--- config.mk ---
export PLATFORM = asap7
export DESIGN_NAME = disp_out_pipe
export DESIGN_NICKNAME = d
export VERILOG_FILES = /design/src/rtl/disp_out_pipe.sv
export SDC_FILE = /design/constraint.sdc
export NUM_CORES = 1
export LEC_CHECK = 0
export BUFFER_PORTS_ARGS = -buffer_cell BUFx4_ASAP7_75t_R
export CORE_ASPECT_RATIO = 1.25
export CORE_MARGIN = 1
export CORE_UTILIZATION = 40
export CORNER = WC
export DETAILED_ROUTE_END_ITERATION = 8
export PLACE_DENSITY_LB_ADDON = 0.1
export SYNTH_ARGS = -nofsm -noshare
export SYNTH_HDL_FRONTEND = slang
export SYNTH_SLANG_ARGS = --single-unit
--- constraint.sdc ---
# times in ps, capacitances in fF
create_clock -name clk -period 600 [get_ports clk]
set_clock_uncertainty 15 [all_clocks]
set_input_delay 150 -clock clk [delete_from_list [all_inputs] [get_ports clk]]
set_output_delay 150 -clock clk [all_outputs]
set_load 5 [all_outputs]
--- src/rtl/disp_out_pipe.sv ---
// -----------------------------------------------------------------------------
// disp_out_pipe
//
// Display output stage between a pixel/pattern generator and the board video
// outputs. Each input cycle is processed in one registered stage:
//   * output mode selection (pass / greyscale / colour bars / blank), where a
//     mode change is only accepted on the in_frame cycle so it always lands on
//     a frame boundary,
//   * blanking of colour outside the active area (in_de = 0),
//   * BPC -> BPC_BOARD colour expansion by MSB-first bit replication.
// Stages 2..PIPE are plain delay, so every out_* signal is the matching in_*
// signal (processed) exactly PIPE cycles later. A free-running frame counter
// and the active mode are reported directly, without pipelining.
//
// Ports
//   clk                         pixel clock
//   rst_n                       asynchronous active-low reset
//   in_x, in_y      [CORDW]     signed display position
//   in_hsync/vsync/de/frame     timing from the display controller
//   in_r/g/b        [BPC]       pixel colour
//   mode            [2]         requested mode: 0 pass, 1 grey, 2 bars, 3 blank
//   out_x, out_y    [CORDW]     delayed position
//   out_hsync/vsync/de/frame    delayed timing
//   out_r/g/b       [BPC_BOARD] expanded colour
//   mode_active     [2]         mode currently applied
//   frame_count     [16]        in_frame pulses seen since reset (wraps)
// -----------------------------------------------------------------------------
module disp_out_pipe #(
  parameter int BPC       = 5,
  parameter int BPC_BOARD = 8,
  parameter int CORDW     = 16,
  parameter int PIPE      = 2,
  parameter int H_RES     = 640
) (
  input  logic                    clk,
  input  logic                    rst_n,
  input  logic signed [CORDW-1:0] in_x,
  input  logic signed [CORDW-1:0] in_y,
  input  logic                    in_hsync,
  input  logic                    in_vsync,
  input  logic                    in_de,
  input  logic                    in_frame,
  input  logic [BPC-1:0]          in_r,
  input  logic [BPC-1:0]          in_g,
  input  logic [BPC-1:0]          in_b,
  input  logic [1:0]              mode,
  output logic signed [CORDW-1:0] out_x,
  output logic signed [CORDW-1:0] out_y,
  output logic                    out_hsync,
  output logic                    out_vsync,
  output logic                    out_de,
  output logic                    out_frame,
  output logic [BPC_BOARD-1:0]    out_r,
  output logic [BPC_BOARD-1:0]    out_g,
  output logic [BPC_BOARD-1:0]    out_b,
  output logic [1:0]              mode_active,
  output logic [15:0]             frame_count
);

  // Width of one colour bar and of the in-bar pixel counter. The +1 keeps
  // the counter at least one bit wide even for a one-pixel bar.
  localparam int BAR_W = H_RES / 8;
  localparam int PCW   = $clog2(BAR_W + 1);

  typedef enum logic [1:0] {
    MODE_PASS  = 2'd0,
    MODE_GREY  = 2'd1,
    MODE_BARS  = 2'd2,
    MODE_BLANK = 2'd3
  } mode_e;

  // One pipeline word: everything that must stay aligned with the colour.
  typedef struct packed {
    logic [CORDW-1:0]     x;
    logic [CORDW-1:0]     y;
    logic                 hsync;
    logic                 vsync;
    logic                 de;
    logic                 frame;
    logic [BPC_BOARD-1:0] r;
    logic [BPC_BOARD-1:0] g;
    logic [BPC_BOARD-1:0] b;
  } pkt_t;

  // ---------------------------------------------------------------------------
  // State
  // ---------------------------------------------------------------------------
  mode_e          mode_active_q, mode_active_d;
  logic [15:0]    frame_count_q, frame_count_d;
  logic [PCW-1:0] pc_q, pc_d;
  logic [2:0]     bar_q, bar_d;
  pkt_t           stage_q [PIPE];
  pkt_t           stage_d [PIPE];

  // ---------------------------------------------------------------------------
  // Stage-1 combinational processing
  // ---------------------------------------------------------------------------
  mode_e          eff_mode;
  logic [BPC+1:0] grey_sum;
  logic [BPC-1:0] grey;
  logic [2:0]     bar_rgb;
  logic [BPC-1:0] col_r, col_g, col_b;
  logic [BPC_BOARD-1:0] exp_r, exp_g, exp_b;
  pkt_t           pix_d;

  always_comb begin
    // On the in_frame cycle the requested mode already applies, so the first
    // pixel of a frame is drawn in the new mode.
    eff_mode      = in_frame ? mode_e'(mode) : mode_active_q;
    mode_active_d = eff_mode;

    // Wraps naturally at 16 bits.
    frame_count_d = frame_count_q + {15'd0, in_frame};

    // r + 2g + b fits in BPC+2 bits; dividing by four brings it back to BPC.
    grey_sum = {2'b00, in_r} + {1'b0, in_g, 1'b0} + {2'b00, in_b};
    grey     = BPC'(grey_sum >> 2);

    // Bar i shows colour 7-i with each {r,g,b} bit driving a full channel.
    bar_rgb = 3'd7 - bar_q;

    col_r = '0;
    col_g = '0;
    col_b = '0;
    unique case (eff_mode)
      MODE_PASS: begin
        col_r = in_r;
        col_g = in_g;
        col_b = in_b;
      end
      MODE_GREY: begin
        col_r = grey;
        col_g = grey;
        col_b = grey;
      end
      MODE_BARS: begin
        col_r = {BPC{bar_rgb[2]}};
        col_g = {BPC{bar_rgb[1]}};
        col_b = {BPC{bar_rgb[0]}};
      end
      MODE_BLANK: begin
        col_r = '0;
        col_g = '0;
        col_b = '0;
      end
      default: begin
        col_r = '0;
        col_g = '0;
        col_b = '0;
      end
    endcase

    // Nothing but black may leave the block outside the active area.
    if (!in_de) begin
      col_r = '0;
      col_g = '0;
      col_b = '0;
    end
  end

  // Bar position tracking. The counters follow data-enable only, so bars are
  // independent of the coordinate inputs and restart on every line.
  always_comb begin
    pc_d  = pc_q;
    bar_d = bar_q;
    if (!in_de) begin
      pc_d  = '0;
      bar_d = '0;
    end else if (pc_q == PCW'(BAR_W - 1)) begin
      pc_d  = '0;
      bar_d = (bar_q == 3'd7) ? 3'd7 : bar_q + 3'd1;
    end else begin
      pc_d = pc_q + PCW'(1);
    end
  end

  // Colour expansion: output bit k (counted from the MSB) takes input bit
  // (k mod BPC) counted from the MSB, i.e. the input word repeated MSB-first
  // and cut to BPC_BOARD bits. All-ones and zero therefore map exactly.
  genvar gi;
  generate
    for (gi = 0; gi < BPC_BOARD; gi++) begin : g_expand
      assign exp_r[BPC_BOARD-1-gi] = col_r[BPC-1-(gi % BPC)];
      assign exp_g[BPC_BOARD-1-gi] = col_g[BPC-1-(gi % BPC)];
      assign exp_b[BPC_BOARD-1-gi] = col_b[BPC-1-(gi % BPC)];
    end
  endgenerate

  always_comb begin
    pix_d       = '0;
    pix_d.x     = in_x;
    pix_d.y     = in_y;
    pix_d.hsync = in_hsync;
    pix_d.vsync = in_vsync;
    pix_d.de    = in_de;
    pix_d.frame = in_frame;
    pix_d.r     = exp_r;
    pix_d.g     = exp_g;
    pix_d.b     = exp_b;
  end

  // Stage 0 takes the processed word, later stages are pure delay.
  always_comb begin
    stage_d[0] = pix_d;
    for (int k = 1; k < PIPE; k++) begin
      stage_d[k] = stage_q[k-1];
    end
  end

  // ---------------------------------------------------------------------------
  // Registers
  // ---------------------------------------------------------------------------
  always_ff @(posedge clk or negedge rst_n) begin
    if (!rst_n) begin
      mode_active_q <= MODE_PASS;
      frame_count_q <= '0;
      pc_q          <= '0;
      bar_q         <= '0;
    end else begin
      mode_active_q <= mode_active_d;
      frame_count_q <= frame_count_d;
      pc_q          <= pc_d;
      bar_q         <= bar_d;
    end
  end

  // Clearing every stage on reset discards any half-drawn line, so no stale
  // pixels appear after release.
  always_ff @(posedge clk or negedge rst_n) begin
    if (!rst_n) begin
      for (int k = 0; k < PIPE; k++) begin
        stage_q[k] <= '0;
      end
    end else begin
      for (int k = 0; k < PIPE; k++) begin
        stage_q[k] <= stage_d[k];
      end
    end
  end

  // ---------------------------------------------------------------------------
  // Outputs
  // ---------------------------------------------------------------------------
  assign out_x       = stage_q[PIPE-1].x;
  assign out_y       = stage_q[PIPE-1].y;
  assign out_hsync   = stage_q[PIPE-1].hsync;
  assign out_vsync   = stage_q[PIPE-1].vsync;
  assign out_de      = stage_q[PIPE-1].de;
  assign out_frame   = stage_q[PIPE-1].frame;
  assign out_r       = stage_q[PIPE-1].r;
  assign out_g       = stage_q[PIPE-1].g;
  assign out_b       = stage_q[PIPE-1].b;
  assign mode_active = mode_active_q;
  assign frame_count = frame_count_q;

endmodule

# == Word level (Yosys, flattened, before mapping) ==
# Index checks and enable logic that the tools add are counted.
# totals
regBits,148
in_bits,55
output_inout_bits,78
elab_cells,47
# op_classes
n_eq_ne,6
n_addsub,6
reduce_logical,1
mux,12
# op_table
cell,count
5-bit case mux with 4 select lines,3
16-bit by 1-bit adder with 16-bit output,1
5-bit 2-to-1 mux,3
7-bit 2-to-1 mux,2
3-bit 2-to-1 mux,3
5-bit by 6-bit adder with 7-bit output,1
"7-bit by 1-bit adder with 7-bit output, second input constant",1
7-bit by 5-bit adder with 7-bit output,1
"7-bit == test, second input constant",1
"2-bit == test, second input constant",2
"3-bit by 1-bit adder with 3-bit output, second input constant",1
"3-bit == test, second input constant",1
"3-bit subtractor, first input constant",1
"2-bit by 1-bit == test with 1-bit output, second input constant",1
2-bit logical NOT,1
2-bit 2-to-1 mux,1
"2-bit by 1-bit != test with 1-bit output, second input constant",1

# == Longest topological paths before layout ==
# Gate-level depths: netlist of run 1.
# logic_depth
word_depth,4
ltp_mapped,11
mapped_depth_nobuf,11

# == Least setup slack after synthesis of run 1 ==
# No wires, ideal clock.
# synth_timing
path_kind,in2reg
from,input in_g[0]
to,register stage_q (netlist bit stage_d[14])
path_buffers,0
stages,11
required_ps,550.9
setup_slack_ps,1.6
setup_time_ps,34.1
arrival_ps,549.3
path_cell_list,INVx1 > FAx1 > AND3x1 > INVx1 > FAx1 > INVx1 > MAJx2 > MAJx2 > AOI21x1 > OA21x2 > OA21x2
# synth_via
elab_chain_cells,4
# synth_rtl
item,line_no,text
"start, declared",44,"input logic [BPC-1:0] in_g,"
5-bit by 6-bit adder with 7-bit output,116,"grey_sum = {2'b00, in_r} + {1'b0, in_g, 1'b0} + {2'b00, in_b};"
7-bit by 5-bit adder with 7-bit output,116,
5-bit case mux with 4 select lines,125,unique case (eff_mode)
5-bit 2-to-1 mux,154,if (!in_de) begin
named net col_g[3],102,"logic [BPC-1:0] col_r, col_g, col_b;"
"end signal, assigned by index",236,stage_q[k] <= stage_d[k];
"end, declared",92,pkt_t stage_q [PIPE];
# The timed path passes the listed nets, and every way through them passes these cells.
# A chain may end at the register's enable or synchronous reset.

# == Worst setup path in the final report of run 1 ==
# layout_timing
from,input in_g[0]
to,register stage_q (netlist bit stage_d[22])
# layout_via
elab_chain_cells,4
# layout_rtl
item,line_no
5-bit by 6-bit adder with 7-bit output,116
7-bit by 5-bit adder with 7-bit output,116
5-bit case mux with 4 select lines,125
5-bit 2-to-1 mux,154
named net col_r[3],102
# The timed path passes the listed nets, and every way through them passes these cells.

==> flow_metrics.tcl, run 1 <==
set metrics [dict create \
    crit_path_start_kind "input pin" \
    via_per_inst 5.168 \
    grt_pass1_wl_um 1967 \
    worst-path-max-fanout 3 \
    syn_area_per_cell_um2 0.1698 \
    peakVddDrop_mv 1.650 \
    worstHoldStart "in_y[12]" \
    cts-root-buf "BUFx4" \
    drc 0 \
    min_period_ps 537.5 \
    synth_top_cell_by_area "DFFASRHQNx1" \
    regToRegSetupSlack_ps 73 \
    dp_hpwl_um 956.2 \
    finalWeightedCongestion 0.5360 \
    hold_slack_ps 24.91 \
    insertion_delay_ps 122 \
    fillCellCount 942 \
    p_leak_uw 0.8984 \
    r2r-end "frame_count[15]" \
    synth_top_area_share_pct 68.92 \
    cp-end-kind "flop" \
    ys.flop_type "DFFASRHQNx1" \
    cts_made_buffers 17 \
    cts_tree "done" \
    routed_wl_um 1209 \
    power.share.sequential_pct 37.1 \
    core_um2 176.4 \
    rows 55 \
    finalSetupViolCount 0 \
    hold-path-endpoint "stage_d[40]" \
    ff2ff_path_depth 6 \
    fin_crit_sh_pct 89.58 \
    intPower_uw 358.2 \
    min_path_type "in2reg" \
    fin_nets 754 \
    drtIter0Drc 72 \
    ctsHoldBuffers 0 \
    avgRoutedWirePerCell_um 1.480 \
    critical_path_class "in2reg" \
    async_flop_share_pct 100.0 \
    hold_depth 1 \
    io_pins 133 \
    fmax_ghz 1.860 \
    die_h_um 16.95 \
    required_ps 663 \
    cts_max_level 4 \
    pwr-share-comb_pct 25.0 \
    ys_ff_latch 130 \
    grt_max_degree 62 \
    r2r_start "frame_count[4]" \
    grt_usage_pct 6.614 \
    drv_slew 0 \
    status "finished clean" \
    initial_core_util_pct 40.53 \
    ys_types 31 \
    first_pass_iters 3 \
    dpl.cell_count 785 \
    synth_warnings 1 \
    layout_commonest_cell "INVx1" \
    clockPowerShare_pct 37.8 \
    cp.arrival_ps 601 \
    slew_headroom_pct 35.31 \
    fp.dieArea_um2 236.6 \
    overflow 0 \
    drive_gt1_share_pct 33.66 \
    power_density_nw_per_um2 5352 \
    clk_pin_slew_ps 23 \
    synthCells 421 \
    netlist_top_cells_area "DFFASRHQNx1 69%, INVx1 8.4%, XNOR2x2 3.6%" \
    io_buffers 132 \
    n_antenna_cell 0 \
    switching_share_pct 31.98 \
    grt_pass1_vias 4247 \
    stdcell_count 817 \
    netSwitchingPower_uw 168.8 \
    ant_nets 0 \
    dieWidth_um 13.96 \
    cts.sinks 130 \
    dr_total_vias 4222 \
    syn-cell-area_um2 71.50 \
    yosysSeqAreaShare_pct 68.92 \
    area_growth_pct 37.95 \
    maxCapViolCount 0 \
    ctsResizeCount 0 \
    hold_viol 0 \
    rsz0062_at_grt "no" \
    postCtsSetupBuffers 0 \
    clock_path_buffers 2 \
    layout_common_cells "138 x INVx1, 132 x BUFx4, 130 x DFFASRHQNx1, 130 x TIEHIx1, 22 x AO21x1" \
    tightest_slew_ps 207.0 \
]
-- worst max-delay path by stage --
stage          cells after the start  slack [ps]  startpoint          end
3_5_place_dp                      12         -51     in_g[0]  stage_d[22]
5_1_grt                           12          53     in_g[0]  stage_d[22]
6_report                          12          62     in_g[0]  stage_d[22]
2_1_floorplan                     11           2     in_g[0]  stage_d[14]
3_3_place_gp                      12         -39     in_g[0]  stage_d[22]
4_1_cts                           12          65     in_g[0]  stage_d[22]
-- synth_stat cells, types with 5 or more instances --
cell type    instances
INVx1              138
DFFASRHQNx1        130
AO21x1              22
BUFx2               16
XNOR2x2             16
AND2x2              14
OA21x2              14
AND3x1              10
OR3x1                9
NAND2x1              7
FAx1                 5
OA211x2              5
OR2x2                5
-- layout make-up --
cell class | count | area, um2 | area share (%)
well taps | 110 | 3.208 | 3.252
inverters | 139 | 6.094 | 6.179
tie cells | 130 | 5.686 | 5.765
repair buffers | 141 | 14.20 | 14.40
clock inverters | 12 | 1.400 | 1.419
flip-flops and latches | 130 | 49.28 | 49.96
clock buffers | 20 | 3.849 | 3.902
multi-input cells | 135 | 14.92 | 15.12
-- critical path: stages --
cell and delay, ps:
BUFx4 35, INVx1 23, FAx1 64, AND3x1 48, INVx1 20, FAx1 46, INVx1 30, MAJx2 47
MAJx2 47, AOI21x1 19, OA21x2 38, OA21x2 33
-- kinds of logic after synthesis --
group	share of synthesized area, %
buffers and inverters	10.15
DFF	68.92
and+or+nand+nor	7.280
AOI/OAI and AO/OA	7.076
xor gates and xnor gates	4.527
adders and majority gates	1.978
other	0.06117
-- registers in the layout, indices dropped and copies added, names as in the netlist, 2 cells and up --
register / count
out_y: 16
out_r: 5
out_x: 16
out_g: 5
frame_count: 16
stage_d: 51
pc_q: 7
out_b: 5
mode_active: 2
bar_q: 3
-- power by group through the flow --
stage	Sequential (uW)	Combinational, uW	Clock [uW]
finish	196	132	200
floorplan	198	87.7	0
CTS	196	134	203
detailed placement	199	133	0
global placement	199	132	0
global route	197	138	210
-- metrics by stage --
stage	worst slack (ps)	instance area, um2	total power, uW	TNS, ps	utilization, %
after global placement	-38.92	93.38	331.3	-322.9	52.93
after global routing	53.48	98.63	545.8	0	55.91
after detailed placement	-51.23	93.38	332.8	-411.4	52.93
after floorplan	1.613	77.14	285.4	0	-
final	62.50	98.63	527.9	0	55.91
after CTS	65.38	98.63	533.0	0	55.91
-- per-layer routing --
metal,track usage (%),up-vias,part of all wire (%),wire [um]
M4,2.537,93,8.1,98
M7,0,-,0,0
M2,12.69,2292,33,403
M3,13.79,223,52,625
M5,3.594,0,6.8,82
M1,-,1614,-,-
M6,0,0,0,0
Note: power is estimated with default switching activity, not from simulation.
==> run 2, diff against run 1 <==
SETUP_SLACK_MARGIN = 15.0   (was default)
clock period = 640 ps   (was 600 ps; I/O delays follow)
==> run 2 against run 1 <==
Net effect: die area unchanged; combinational power down 7%; total power down 4.7%; setup slack better by 1.4 ps; register-to-register slack better by 41 ps.
==> flow_metrics.tcl, run 2 (same netlist as run 1, synthesis figures left out) <==
set metrics [dict create \
    fp.dieArea_um2 236.6 \
    cts-root-buf "BUFx4" \
    regToRegSetupSlack_ps 114 \
    cts_made_buffers 17 \
    crit_path_start_kind "input pin" \
    peakVddDrop_mv 1.910 \
    dp_hpwl_um 928.5 \
    p_leak_uw 0.9009 \
    routed_wl_um 1157 \
    io_pins 133 \
    initial_core_util_pct 40.53 \
    finalWeightedCongestion 0.5358 \
    cp.arrival_ps 640 \
    finalSetupTns_ps 0 \
    fmax_ghz 1.736 \
    postCtsSetupBuffers 0 \
    critical_path_class "in2reg" \
    ctsHoldBuffers 0 \
    slew_headroom_pct 40.24 \
    finalSetupViolCount 0 \
    dieWidth_um 13.96 \
    largest_reg_flops 51 \
    min_period_ps 576.1 \
    seq_area_um2 49.28 \
    netSwitchingPower_uw 151.7 \
    avgRoutedWirePerCell_um 1.427 \
    fin_nets 748 \
    overflow 0 \
    fillCellCount 938 \
    drive_gt1_share_pct 33.10 \
    cts_tree "done" \
    rows 55 \
    io_buffers 132 \
    grt_usage_pct 6.415 \
    dp_slack_ps -47.89 \
    cts_max_level 4 \
    cp-end-kind "flop" \
    maxCapViolCount 0 \
    insertion_delay_ps 122 \
    clk_pin_slew_ps 22 \
    cts.sinks 130 \
    via_per_inst 5.038 \
    core_um2 176.4 \
    pwr-share-comb_pct 24.5 \
    n_antenna_cell 0 \
    fin_crit_sh_pct 90.02 \
    ctsResizeCount 0 \
    ant_nets 0 \
    area_growth_pct 37.56 \
    switching_share_pct 30.14 \
    power.share.sequential_pct 36.6 \
    hold_viol 0 \
    clockPowerShare_pct 39.0 \
    intPower_uw 350.6 \
    tightest_slew_ps 191.2 \
    ff2ff_path_depth 6 \
    worst-path-max-fanout 3 \
    first_pass_iters 4 \
    grt_pass1_vias 4103 \
    required_ps 704 \
    grt_max_degree 49 \
    power_density_nw_per_um2 5115 \
    layout_common_cells "138 x INVx1, 132 x BUFx4, 130 x DFFASRHQNx1, 130 x TIEHIx1, 22 x AO21x1" \
    multi_input_area_um2 14.92 \
    layout_commonest_cell "INVx1" \
    clock_path_buffers 2 \
    rsz0062_at_grt "no" \
    drtIter0Drc 81 \
    drv_slew 0 \
    status "finished clean" \
    min_path_type "in2async" \
    die_h_um 16.95 \
    setup_slack_ps 63.85 \
    dr_total_vias 4086 \
    drc 0 \
    grt_pass1_wl_um 1896 \
]
==> run 2: path summary, 6_finish.rpt <==
kind / end / startpoint
worst max-delay path: stage_d[22] / in_r[2]
worst min register to register: out_x[7] / stage_d[51]
worst max register to register: frame_count[15] / frame_count[4]
min in group clk: stage_d[59] / in_x[15]
max in group asynchronous: mode_active[1] / rst_n
worst min-delay path: frame_count[3] / rst_n
==> run 2: cell type report <==
class                   count  share of cell area [%]
repair buffers            135                   14.02
clock inverters             8                  0.7857
inverters                 139                   6.196
clock buffers              24                   4.684
flip-flops and latches    130                   50.10
multi-input cells         135                   15.16
well taps                 110                   3.261
tie cells                 130                   5.781
==> run 2: through the flow <==
stage	power [uW]	hold slack (ps)	util, %	cells	instance area (um2)
6_report	503.1	33.93	55.75	811	98.36
2_1_floorplan	267.6	52.23	-	550	77.14
3_3_place_gp	309.9	52.19	52.70	779	92.98
4_1_cts	508.3	30.03	55.75	811	98.36
3_5_place_dp	311.2	52.64	52.70	779	92.98
5_1_grt	520.8	23.21	55.75	811	98.36
==> run 2: per-layer routing <==
layer	vias up	global-route usage, %	wire length (um)
M5	2	3.664	82
M1	1602	-	-
M3	213	12.92	587
M7	-	0	0
M2	2177	12.11	388
M6	0	0	0
M4	92	3.091	97
==> run 2: critical path: stages <==
cell     delay [ps]
BUFx4            37
FAx1            141
FAx1             87
INVx1            31
MAJx2            48
MAJx2            47
AOI21x1          19
OA21x2           38
OA21x2           33
==> run 2: power by group through the flow <==
stage                     Combinational, uW  Clock (uW)  Sequential [uW]
after CTS                               124         200              184
final                                   123         196              184
after floorplan                        82.3           0              185
after global routing                    129         207              185
after global placement                  123           0              187
after detailed placement                124           0              187
==> run 3, diff against run 2 <==
CORE_MARGIN = default   (was 1)
PLACE_DENSITY_LB_ADDON = default   (was 0.1)
clock period = 650 ps   (was 640 ps; I/O delays follow)
==> run 3 against run 2 <==
Net effect: critical path depth stayed put; register-to-register slack better by 6 ps; non-clock buffer count is 1 higher; core utilization is 0.41 points higher; worst hold slack better by 2.6 ps; sequential power hardly changed; global-route usage hardly changed; setup slack better by 14 ps; largest cell class unchanged.
==> flow_metrics.tcl, run 3 (same netlist as run 1, synthesis figures left out) <==
set metrics [dict create \
    fp.dieArea_um2 236.6 \
    ff2ff_path_depth 6 \
    hold-path-endpoint "stage_d[56]" \
    rsz0062_at_grt "no" \
    layout_common_cells "138 x INVx1, 132 x BUFx4, 130 x DFFASRHQNx1, 130 x TIEHIx1, 22 x AO21x1" \
    postCtsSetupBuffers 0 \
    fin_crit_sh_pct 87.97 \
    worst-path-max-fanout 4 \
    peakVddDrop_mv 1.734 \
    drc 0 \
    io_pins 133 \
    grt_max_degree 78 \
    grt_usage_pct 6.418 \
    critical_path_class "in2reg" \
    layout_commonest_cell "INVx1" \
    crit_buf_inv 2 \
    grt_pass1_vias 4152 \
    initial_core_util_pct 40.53 \
    area_growth_pct 38.58 \
    ctsHoldBuffers 0 \
    clock_path_buffers 2 \
    seq_area_um2 49.28 \
    cp_slowest_cell "FAx1" \
    regToRegSetupSlack_ps 121 \
    die_h_um 16.95 \
    via_per_inst 5.117 \
    dieWidth_um 13.96 \
    largest_reg_flops 51 \
    min_period_ps 571.8 \
    io_buffers 132 \
    cts_max_level 4 \
    worstHoldStart "in_x[12]" \
    stdcell_count 812 \
    ctsResizeCount 0 \
    overflow 0 \
    fillCellCount 938 \
    worst_path_dominant_cell_family "adder cells" \
    tightest_slew_ps 265.1 \
    finalWeightedCongestion 0.5321 \
    cp_cell_sequence "BUFx4 -> FAx1 -> FAx1 -> INVx1 -> MAJx2 -> MAJx2 -> AOI21x1 -> OA21x2 -> OA21x2" \
    avgRoutedWirePerCell_um 1.448 \
    dp_hpwl_um 934.5 \
    fmax_ghz 1.749 \
    status "finished clean" \
    drive_gt1_share_pct 33.19 \
    dr_total_vias 4155 \
    min_path_type "in2reg" \
    insertion_delay_ps 122 \
    max_stage_delay_ps 135 \
    drv_slew 0 \
    crit_path_start_kind "input pin" \
    core_um2 176.4 \
    cts.sinks 130 \
    power_density_nw_per_um2 4900 \
    routed_wl_um 1176 \
    cp-end-kind "flop" \
    hold_viol 0 \
    cts_made_buffers 17 \
    r2r-end "frame_count[15]" \
    required_ps 714 \
    grt_pass1_wl_um 1937 \
    clk_pin_slew_ps 24 \
    ant_nets 0 \
    finalSetupTns_ps 0 \
    finalSetupViolCount 0 \
    rows 55 \
    multi_input_area_um2 14.92 \
    drtIter0Drc 68 \
    hold_depth 1 \
    cp.arrival_ps 636 \
    maxCapViolCount 0 \
    cts-root-buf "BUFx4" \
    first_pass_iters 3 \
    dpl.cell_count 780 \
    cts_tree "done" \
    slew_headroom_pct 17.16 \
    p_leak_uw 0.8918 \
    r2r_start "frame_count[4]" \
    n_antenna_cell 0 \
    fin_nets 749 \
]
[run 3: through the flow]
step | util [%] | power, uW | setup WS, ps | area, um2 | hold slack [ps]
floorplan | - | 263.5 | 39.11 | 77.14 | 52.23
global placement | 52.74 | 305.0 | -25.72 | 93.04 | 52.14
detailed placement | 52.74 | 306.6 | -36.02 | 93.04 | 52.81
CTS | 56.17 | 490.4 | 81.82 | 99.09 | 33.87
global route | 56.17 | 502.8 | 64.77 | 99.09 | 27.83
finish | 56.17 | 485.5 | 78.19 | 99.09 | 36.56
[run 3: layer usage]
| layer | vias to the layer above | GRT usage (%) | routed length, um |
|---|---|---|---|
| M1 | 1603 | - | - |
| M2 | 2251 | 13.08 | 413 |
| M3 | 221 | 12.79 | 590 |
| M4 | 80 | 2.217 | 91 |
| M5 | 0 | 3.717 | 80 |
| M6 | 0 | 0 | 0 |
| M7 | - | 0 | 0 |
[run 3: worst max-delay path by stage]
stage,cells past startpoint,end,startpoint
3_3_place_gp,9,stage_d[6],in_g[1]
5_1_grt,9,stage_d[6],in_g[1]
2_1_floorplan,11,stage_d[14],in_g[0]
6_report,9,stage_d[22],in_g[1]
4_1_cts,9,stage_d[6],in_g[1]
3_5_place_dp,9,stage_d[22],in_g[1]
[run 3: where the power goes]
group / switching [uW] / internal, uW / total (uW)
clock: 83.1 / 99.8 / 183
combinational: 64.3 / 56.5 / 121
sequential: 11.9 / 169 / 181
[run 3: worst reg2reg max path, stage by stage, from the launching register on]
cell	delay (ps)
DFFASRHQNx1	114
OR3x1	55
OR5x1	86
OR5x2	100
OR3x2	70
NOR2x2	20
XNOR2x1	34
[run 3: final cells by class]
type | instances | share of cell area [%]
multi-input cells | 135 | 15.05
tie cells | 130 | 5.739
clock buffers | 18 | 3.576
repair buffers | 136 | 13.98
clock inverters | 14 | 2.531
well taps | 110 | 3.237
inverters | 139 | 6.151
flip-flops and latches | 130 | 49.74
